==> config.mk <==
export PLATFORM = ihp-sg13g2
export DESIGN_NAME = restart_sequencer
export DESIGN_NICKNAME = d
export VERILOG_FILES = /design/src/rtl/restart_sequencer.sv
export SDC_FILE = /design/constraint.sdc
export NUM_CORES = 1
export LEC_CHECK = 0
export ABC_AREA = 1
export BUFFER_PORTS_ARGS = -buffer_cell sg13g2_buf_2
export CAP_MARGIN = 20
export CELL_PAD_IN_SITES_DETAIL_PLACEMENT = 1
export CELL_PAD_IN_SITES_GLOBAL_PLACEMENT = 1
export CORE_ASPECT_RATIO = 0.6
export CORE_MARGIN = 25
export CORE_UTILIZATION = 46
export CTS_CLUSTER_SIZE = 8
export DETAILED_ROUTE_END_ITERATION = 16
export PLACE_DENSITY = 0.86
export SETUP_SLACK_MARGIN = 0.1
export SLEW_MARGIN = 20
export SYNTH_ARGS = -nofsm -noshare
export SYNTH_HDL_FRONTEND = slang
export SYNTH_SLANG_ARGS = --single-unit
==> constraint.sdc <==
create_clock -name CLK -period 2.6 [get_ports CLK]
set_input_delay 0.52 -clock CLK [delete_from_list [all_inputs] [get_ports CLK]]
set_output_delay 0.52 -clock CLK [all_outputs]
set_load 0.01 [all_outputs]
==> src/rtl/restart_sequencer.sv <==
// Restart sequencer: arbitrates restart requests, pulses RESTART_ALL to the POR FSM,
// confirms the RUN drop/return, retries, and enforces a hold-off. Optional `LOCK_WDOG_EN adds a lock-loss watchdog.
module restart_sequencer #(
    parameter logic [15:0] HOLDOFF   = 16'd1000,
    parameter logic [4:0]  DROP_TMO  = 5'd16,
    parameter logic [23:0] RUN_TMO   = 24'hFFFFFF,
    parameter logic [1:0]  MAX_RETRY = 2'd3,
    parameter logic [15:0] LOCK_FLT  = 16'd255
) (
    input  logic       CLK,
    input  logic       RST,
    input  logic [3:0] REQ,
    input  logic [3:0] POR_STATE,
    input  logic       RUN,
    input  logic       QPLL_LOCK,
    input  logic       MMCM_LOCK,
    input  logic       CLR_STATUS,
    output logic       RESTART_ALL,
    output logic [3:0] ACK,
    output logic       BUSY,
    output logic       FAIL,
    output logic [2:0] CAUSE,
    output logic [7:0] RESTART_CNT
);

    localparam logic [3:0] RUN_STATE = 4'b0101;
    localparam logic [2:0] NO_CAUSE  = 3'd7;

    typedef enum logic [2:0] {
        S_IDLE    = 3'd0,
        S_ISSUE   = 3'd1,
        S_W4DROP  = 3'd2,
        S_W4RUN   = 3'd3,
        S_HOLDOFF = 3'd4,
        S_FAILED  = 3'd5
    } state_t;

    state_t      state_r;
    logic [23:0] timer_r;
    logic [1:0]  retry_r;
    logic [4:0]  pending_r;
    logic [3:0]  req_d_r;
    logic [2:0]  grant_idx_s;
    logic [4:0]  grant_mask_s;
    logic        wdog_s;

    // Lowest set index wins; 7 means nothing pending.
    function automatic logic [2:0] lowest_idx(input logic [4:0] p);
        logic [2:0] idx;
        idx = 3'd7;
        for (int i = 4; i >= 0; i--) begin
            if (p[i]) idx = 3'(i);
            else      idx = idx;
        end
        return idx;
    endfunction

    // True on the last cycle of a state stay lasting lim cycles (timer is 0 on entry).
    function automatic logic reached(input logic [23:0] t, input logic [23:0] lim);
        return ({1'b0, t} + 25'd1) == {1'b0, lim};
    endfunction

    function automatic logic [3:0] ack_of(input logic [2:0] idx);
        return idx[2] ? 4'b0000 : (4'b0001 << idx[1:0]);
    endfunction

`ifdef LOCK_WDOG_EN
    logic [15:0] lock_cnt_r;

    // Watchdog fires on the cycle that completes LOCK_FLT consecutive lock-loss cycles.
    always_comb begin
        wdog_s = 1'b0;
        if (RUN && !(QPLL_LOCK && MMCM_LOCK) &&
            (({1'b0, lock_cnt_r} + 17'd1) == {1'b0, LOCK_FLT})) begin
            wdog_s = 1'b1;
        end else begin
            wdog_s = 1'b0;
        end
    end

    // Lock-loss run counter, only meaningful while the POR FSM is running.
    always_ff @(posedge CLK) begin
        if (RST || !RUN || (QPLL_LOCK && MMCM_LOCK) || wdog_s) begin
            lock_cnt_r <= 16'd0;
        end else begin
            lock_cnt_r <= lock_cnt_r + 16'd1;
        end
    end
`else
    logic unused_lock_s;
    assign unused_lock_s = QPLL_LOCK ^ MMCM_LOCK;
    assign wdog_s        = 1'b0;
`endif

    // Grant selection: only from IDLE while the POR FSM sits in its run state.
    always_comb begin
        grant_idx_s  = NO_CAUSE;
        grant_mask_s = 5'd0;
        if ((state_r == S_IDLE) && RUN && (POR_STATE == RUN_STATE)) begin
            grant_idx_s = lowest_idx(pending_r);
        end else begin
            grant_idx_s = NO_CAUSE;
        end
        if (grant_idx_s != NO_CAUSE) begin
            grant_mask_s = 5'b00001 << grant_idx_s;
        end else begin
            grant_mask_s = 5'd0;
        end
    end

    // Request edge capture and pending set; clear drops same-cycle edges.
    always_ff @(posedge CLK) begin
        if (RST) begin
            req_d_r   <= 4'd0;
            pending_r <= 5'd0;
        end else begin
            req_d_r <= REQ;
            if (CLR_STATUS) begin
                pending_r <= 5'd0;
            end else begin
                pending_r <= (pending_r & ~grant_mask_s) | {wdog_s, REQ & ~req_d_r};
            end
        end
    end

    // Sequencer FSM with registered outputs.
    always_ff @(posedge CLK) begin
        if (RST || CLR_STATUS) begin
            state_r     <= S_IDLE;
            timer_r     <= 24'd0;
            retry_r     <= 2'd0;
            RESTART_ALL <= 1'b0;
            ACK         <= 4'd0;
            BUSY        <= 1'b0;
            FAIL        <= 1'b0;
            CAUSE       <= NO_CAUSE;
            RESTART_CNT <= 8'd0;
        end else begin
            RESTART_ALL <= 1'b0;
            ACK         <= 4'd0;
            timer_r     <= (timer_r == 24'hFFFFFF) ? timer_r : timer_r + 24'd1;
            case (state_r)
                S_IDLE: begin
                    if (grant_idx_s != NO_CAUSE) begin
                        state_r     <= S_ISSUE;
                        timer_r     <= 24'd0;
                        retry_r     <= 2'd0;
                        CAUSE       <= grant_idx_s;
                        RESTART_ALL <= 1'b1;
                        ACK         <= ack_of(grant_idx_s);
                        BUSY        <= 1'b1;
                        RESTART_CNT <= (RESTART_CNT == 8'hFF) ? RESTART_CNT : RESTART_CNT + 8'd1;
                    end
                end
                S_ISSUE: begin
                    state_r <= S_W4DROP;
                    timer_r <= 24'd0;
                end
                S_W4DROP: begin
                    if (!RUN) begin
                        state_r <= S_W4RUN;
                        timer_r <= 24'd0;
                    end else if (reached(timer_r, {19'd0, DROP_TMO})) begin
                        timer_r <= 24'd0;
                        if (retry_r == MAX_RETRY) begin
                            state_r <= S_FAILED;
                            FAIL    <= 1'b1;
                            BUSY    <= 1'b0;
                        end else begin
                            // Re-issue without an ACK: the requester was already acknowledged.
                            state_r     <= S_ISSUE;
                            retry_r     <= retry_r + 2'd1;
                            RESTART_ALL <= 1'b1;
                            RESTART_CNT <= (RESTART_CNT == 8'hFF) ? RESTART_CNT : RESTART_CNT + 8'd1;
                        end
                    end
                end
                S_W4RUN: begin
                    if (RUN && (POR_STATE == RUN_STATE)) begin
                        state_r <= S_HOLDOFF;
                        timer_r <= 24'd0;
                    end else if (reached(timer_r, RUN_TMO)) begin
                        state_r <= S_FAILED;
                        timer_r <= 24'd0;
                        FAIL    <= 1'b1;
                        BUSY    <= 1'b0;
                    end
                end
                S_HOLDOFF: begin
                    if (reached(timer_r, {8'd0, HOLDOFF})) begin
                        state_r <= S_IDLE;
                        timer_r <= 24'd0;
                        BUSY    <= 1'b0;
                    end
                end
                S_FAILED: begin
                    FAIL <= 1'b1;
                    BUSY <= 1'b0;
                end
                default: begin
                    state_r <= S_IDLE;
                    timer_r <= 24'd0;
                    BUSY    <= 1'b0;
                end
            endcase
        end
    end

endmodule

### Word level (Yosys, flattened, before mapping)

Cells that the tools add are included.

| cells by class | value |
|---|---|
| equality and inequality tests | 23 |
| bitwise gates (word level) | 9 |
| muxes and demuxes | 53 |
| $add $sub $neg | 4 |
| shift operators | 2 |
| reductions and logical operators | 14 |

Operator list:

| operator | count |
|---|---|
| $mux W24 | 7 |
| $pmux W24 S5 | 1 |
| $mux W8 | 5 |
| $mux W3 | 12 |
| $add A24 B1 Y25 const B | 1 |
| $eq A25 B10 Y1 const B | 1 |
| $eq A25 B24 Y1 const B | 1 |
| $eq A25 B5 Y1 const B | 1 |
| $add A24 B1 Y24 const B | 1 |
| $eq A24 B24 Y1 const B | 1 |
| $pmux W3 S6 | 1 |
| $mux W1 | 16 |
| $pmux W8 S2 | 1 |
| $ne A2 B2 Y1 const B | 7 |
| $mux W2 | 5 |
| $reduce_and A5 Y1 | 2 |
| $ne A3 B3 Y1 const B | 3 |
| $add A8 B1 Y8 const B | 1 |
| $eq A8 B8 Y1 const B | 1 |
| $reduce_and A8 Y1 | 1 |
| $eq A3 B2 Y1 const B | 2 |
| $eq A3 B3 Y1 const B | 2 |
| $reduce_and A6 Y1 | 1 |
| $and A5 B5 Y5 | 1 |
| 25 further kinds | 30 |

| storage, ports and cells | value |
|---|---|
| bits in registers | 56 |
| bits of input ports | 14 |
| word-level logic and storage cells | 116 |

### Longest topological paths before layout

| logic depth | value |
|---|---|
| depth in word-level cells | 11 |
| depth in mapped cells | 22 |

### Worst setup path before layout

OpenSTA, ideal clock, no wires.

| timing | value |
|---|---|
| path type | reg2reg |
| from | reg timer_r[0] |
| to | reg timer_r[10] |
| stages on the path, launching flop included | 20 |
| period minus slack after synthesis | 2.344 ns |
| required time | 2.472 ns |
| library setup time | 0.128 ns |
| arrival time | 2.216 ns |
| setup slack | 0.256 ns |
| cell sequence | dfrbpq_1 nand2_2 nor2_2 nand4_1 nor3_2 nand4_1 nor3_2 nand4_1 nor2_2 nand3_1 inv_1 nor2_1 nor2_1 nand2_1 nand2_1 nand2_1 o21ai_1 buf_4 buf_8 a21oi_1 |

| on the way | value |
|---|---|
| cells in the longest elaborated chain, start to end | 5 |
| elaborated cells between the ends (all ways) | 14 |

RTL lines:

| item | line | source |
|---|---|---|
| start: declaration | 39 | `logic [23:0] timer_r;` |
| start signal: assignment | 141 | `timer_r <= (timer_r == 24'hFFFFFF) ? timer_r : timer_r + 24'd1;` |
| $add A24 B1 Y25 (tied with other cells) | 60 | `return ({1'b0, t} + 25'd1) == {1'b0, lim};` |
| $eq A25 B24 Y1 (tied with other cells) | 60 |  |
| $mux W24, on equally long branches | 182, 163 |  |
| $mux W24, on equally long branches | 179, 160 |  |
| $pmux W24 S5 * | 142 | `case (state_r)` |

Every way passes the cells marked *; elsewhere a longest branch is shown, timed or not.
A chain may end at the register's enable or synchronous reset.

### Final worst setup path

| timing | value |
|---|---|
| from | reg timer_r[1] |
| to | reg RESTART_CNT[4] |

| on the way | value |
|---|---|
| cells in the longest elaborated chain, start to end | 4 |

RTL lines:

| item | line | source |
|---|---|---|
| $add A24 B1 Y25 | 60 |  |
| $eq A25 B5 Y1 | 60 |  |
| $ne A2 B2 Y1 (no line) | n/a |  |
| $reduce_and A5 Y1 (no line) | n/a |  |
| end signal: assignment | 152 | `RESTART_CNT <= (RESTART_CNT == 8'hFF) ? RESTART_CNT : RESTART_CNT + 8'd1;` |
| end signal: assignment | 174 | `RESTART_CNT <= (RESTART_CNT == 8'hFF) ? RESTART_CNT : RESTART_CNT + 8'd1;` |
| end: declaration | 23 | `output logic [7:0] RESTART_CNT` |

Every way passes these cells.

==> results by group <==
Min path
  • Hold Crit Class: flip-flop to flip-flop
  • Hold path start: retry_r[1]
  • Worst hold endpoint: retry_r[1]
  • Worst hold stages: 2

Routing
  • Via density: 5.31
  • WL Metal2: 6.17 mm
  • Vias: 2750
  • Drc violations: 0
  • Post-DRT Antenna Nets: 0
  • Initial detailed-routing violation count: 124
  • Total wire length: 11.7 mm
  • DRT Pass-1 Iters: 4
  • Metal4 wire len: 220 um
  • Metal3 wire length: 5.33 mm
  • Wire length per cell: 22.6 um

Floorplan
  • Boundary Pins: 32
  • Site row count: 21
  • Die ar.: 0.0255 mm2
  • Tapcells: 0
  • Starting density of the core: 49.0%
  • Chip width: 190 um
  • Core area: 0.0111 mm2
  • Die Span Y: 134 um

Final layout
  • Most frequent cells in the layout: tiehi (56), inv_1 (55), dfrbpq_1 (52)
  • Most common cell after layout, fill and taps aside: tiehi
  • Share of cells above drive strength 1: 19.7%
  • Area grow syn2layout: 27.3%
  • Diode count: 0
  • Fin nets: 534
  • Fill cell count: 798

Power and ir drop
  • Power density over the cells: 250 mW/mm2
  • Worst VDD drop: 4240 uV
  • Pleak: 0.230 uW

Setup path
  • Critical path startpoint category: flip-flop
  • Critical Path End Type: flip-flop
  • Worst R2R End: RESTART_CNT[4]
  • Setup crit start: timer_r[1]
  • R2R Path Start: timer_r[1]
  • R2R Setup Slk: 0.08 ns
  • CP Class: flip-flop to flip-flop
  • Crit-path max FO: 4
  • WP data arrival: 2.54 ns
  • Worst Reg2Reg Path Length in Cells: 19
  • CP required: 2.62 ns

Clocking
  • TritonCTS clock tree: built
  • Clock Sink Count: 56
  • Max clock buf depth: 2
  • Clk Latency, worst-skew pair: 0.18 ns
  • Total CTS buffers: 9
  • H-tree depth: 3
  • Root Driver: buf_8
  • Reg clk slew, reported paths: 0.03 ns

STA
  • Tcrit/Tclk final: 96.8%
  • Final Hold Viols: 0
  • Worst slew pin tran: 0.279 ns
  • Worst Setup Slack, final: 0.0836 ns
  • Fin crit period: 2.52 ns
  • F_max: 397 MHz
  • Tightest hold margin: 0.295 ns
  • Pins over their fanout limit: 0
  • Worst rel slew slack: 88.9%
  • Clock Skews: 0.00461 ns
  • Final setup fails: 0
  • Sum Neg Setup Slack: 0 ns
  • RSZ-0062 raised after global routing: true
  • Final Max Slew Viols: 0

Placed design
  • Final estimated routing congestion in global placement: 0.491
  • PortBufs: 29
  • Place WS: 0.0519 ns
  • HPWL Detailed: 8.66 mm

GRT
  • GR Overflow Total: 0
  • GRT Overall Usage: 5.93%
  • Antenna violations before repair: 0
  • Vias in the first global route: 2919
  • Largest net degree at the start of global routing: 9
  • First-pass GRT wire length: 17.7 mm

Yosys
  • Ys flop type: dfrbpq_1
  • Synth cell types: 26
  • Syn avg cell area: 14.4 um2
  • Mux cell area share after synthesis: 0%
  • XOR/XNOR Fraction of Synth Area: 5.08%
  • Compound-Gate Fraction of Synth Area: 8.42%
  • Synthesized area: 0.00543 mm2
  • Yosys reg bits: 56
  • Register area share after synthesis: 50.5%
  • Post-synthesis simple-gate area fraction: 28.8%
  • YS warnings: 1
  • Cells after synthesis: 376
  • Main combinational cell family by area after synthesis: simple AND/OR/NAND/NOR gates

Flow run
  • Max_cap viols: 0

Run status
  • Status: completed
cells by family (layout without fill, tap and decap cells):
group	count (synthesis)	after routing
AND/OR/NAND/NOR	186	186
buffers and inverters	64	151
flip-flops	56	56
AO/OA/AOI/OAI	50	50
XOR/XNOR	19	19
other	1	56
worst max path at each step:
stage                      to  slack (ns)
3_3_place_gp       state_r[2]        0.17
5_1_grt        RESTART_CNT[4]       -0.18
3_5_place_dp       state_r[2]        0.05
2_1_floorplan     timer_r[10]        0.26
6_report       RESTART_CNT[4]        0.08
4_1_cts            timer_r[3]        0.11
final cells by class:
type | count | area [um2] | area share, %
multi-input combinational | 255 | 2450 | 35.5
sequential | 56 | 2750 | 39.8
tie | 56 | 406 | 5.88
inverter | 57 | 314 | 4.54
timing repair buffer | 85 | 778 | 11.3
clock buffer | 9 | 212 | 3.07
worst max-delay path: stages (launching register included):
cell and delay, ns:
dfrbpq_2 0.19, nand2_2 0.06, nor2_2 0.07, nand4_1 0.17
nor3_2 0.15, nand4_1 0.17, buf_1 0.11, buf_2 0.08
nand2b_2 0.12, nor2_2 0.07, xnor2_1 0.14, nand4_1 0.21
nor4_2 0.20, nand2_1 0.10, nand2_2 0.06, nand2_2 0.09
buf_1 0.11, inv_2 0.04, a21oi_2 0.06, nor3_1 0.15
state kept, by name, summed over array words and instances (netlist names), 2 cells and up:
name,count
state_r,3
retry_r,2
ACK,4
RESTART_CNT,8
CAUSE,3
pending_r,5
timer_r,24
req_d_r,4
Yosys cell counts (2+ instances only):
library cell,instances,area share (%)
nor2_2,2,0.40
nand2_1,55,7.3
nor3_2,3,0.90
nor2b_1,14,2.3
and2_1,2,0.33
nand2_2,4,0.80
inv_1,57,5.7
a21oi_1,37,6.2
xor2_1,2,0.53
xnor2_1,17,4.5
and3_1,4,0.94
nand2b_1,5,0.84
buf_1,5,0.67
nor4_1,5,1.0
nand3_1,14,2.3
a22oi_1,2,0.40
dfrbpq_1,56,51
nor2_1,53,7.1
nor3_1,18,3.0
nand4_1,5,1.0
o21ai_1,11,1.8
report_power, final:
part | internal (uW) | switching (uW) | total (uW)
clock | 255 | 207 | 463
sequential | 1170 | 4.23 | 1180
combinational | 35.8 | 56.2 | 92.1
metrics by stage:
step	power, uW	cell area (um2)	utilization (%)	cells
2_1_floorplan	1240	5830	-	431
3_3_place_gp	1260	6190	55.8	474
3_5_place_dp	1260	6190	55.8	474
4_1_cts	1720	6500	58.6	493
5_1_grt	1780	6910	62.4	518
6_report	1730	6910	62.4	518
what timing repair did:
item                       4_1_cts  5_1_grt
pin swaps                       11       27
resized for setup                9       46
hold buffers                     0        0
setup buffers                   10       25
setup endpoints to repair       19       40
metal layers:
layer / global-route usage [%] / vias up / share of wire, %
Metal5: 0 / - / 0
Metal4: 0 / 0 / 1.9
Metal3: 10.4 / 42 / 45
Metal2: 13.7 / 1237 / 53
Metal1: - / 1471 / -
(Power assumes the default switching activity.)
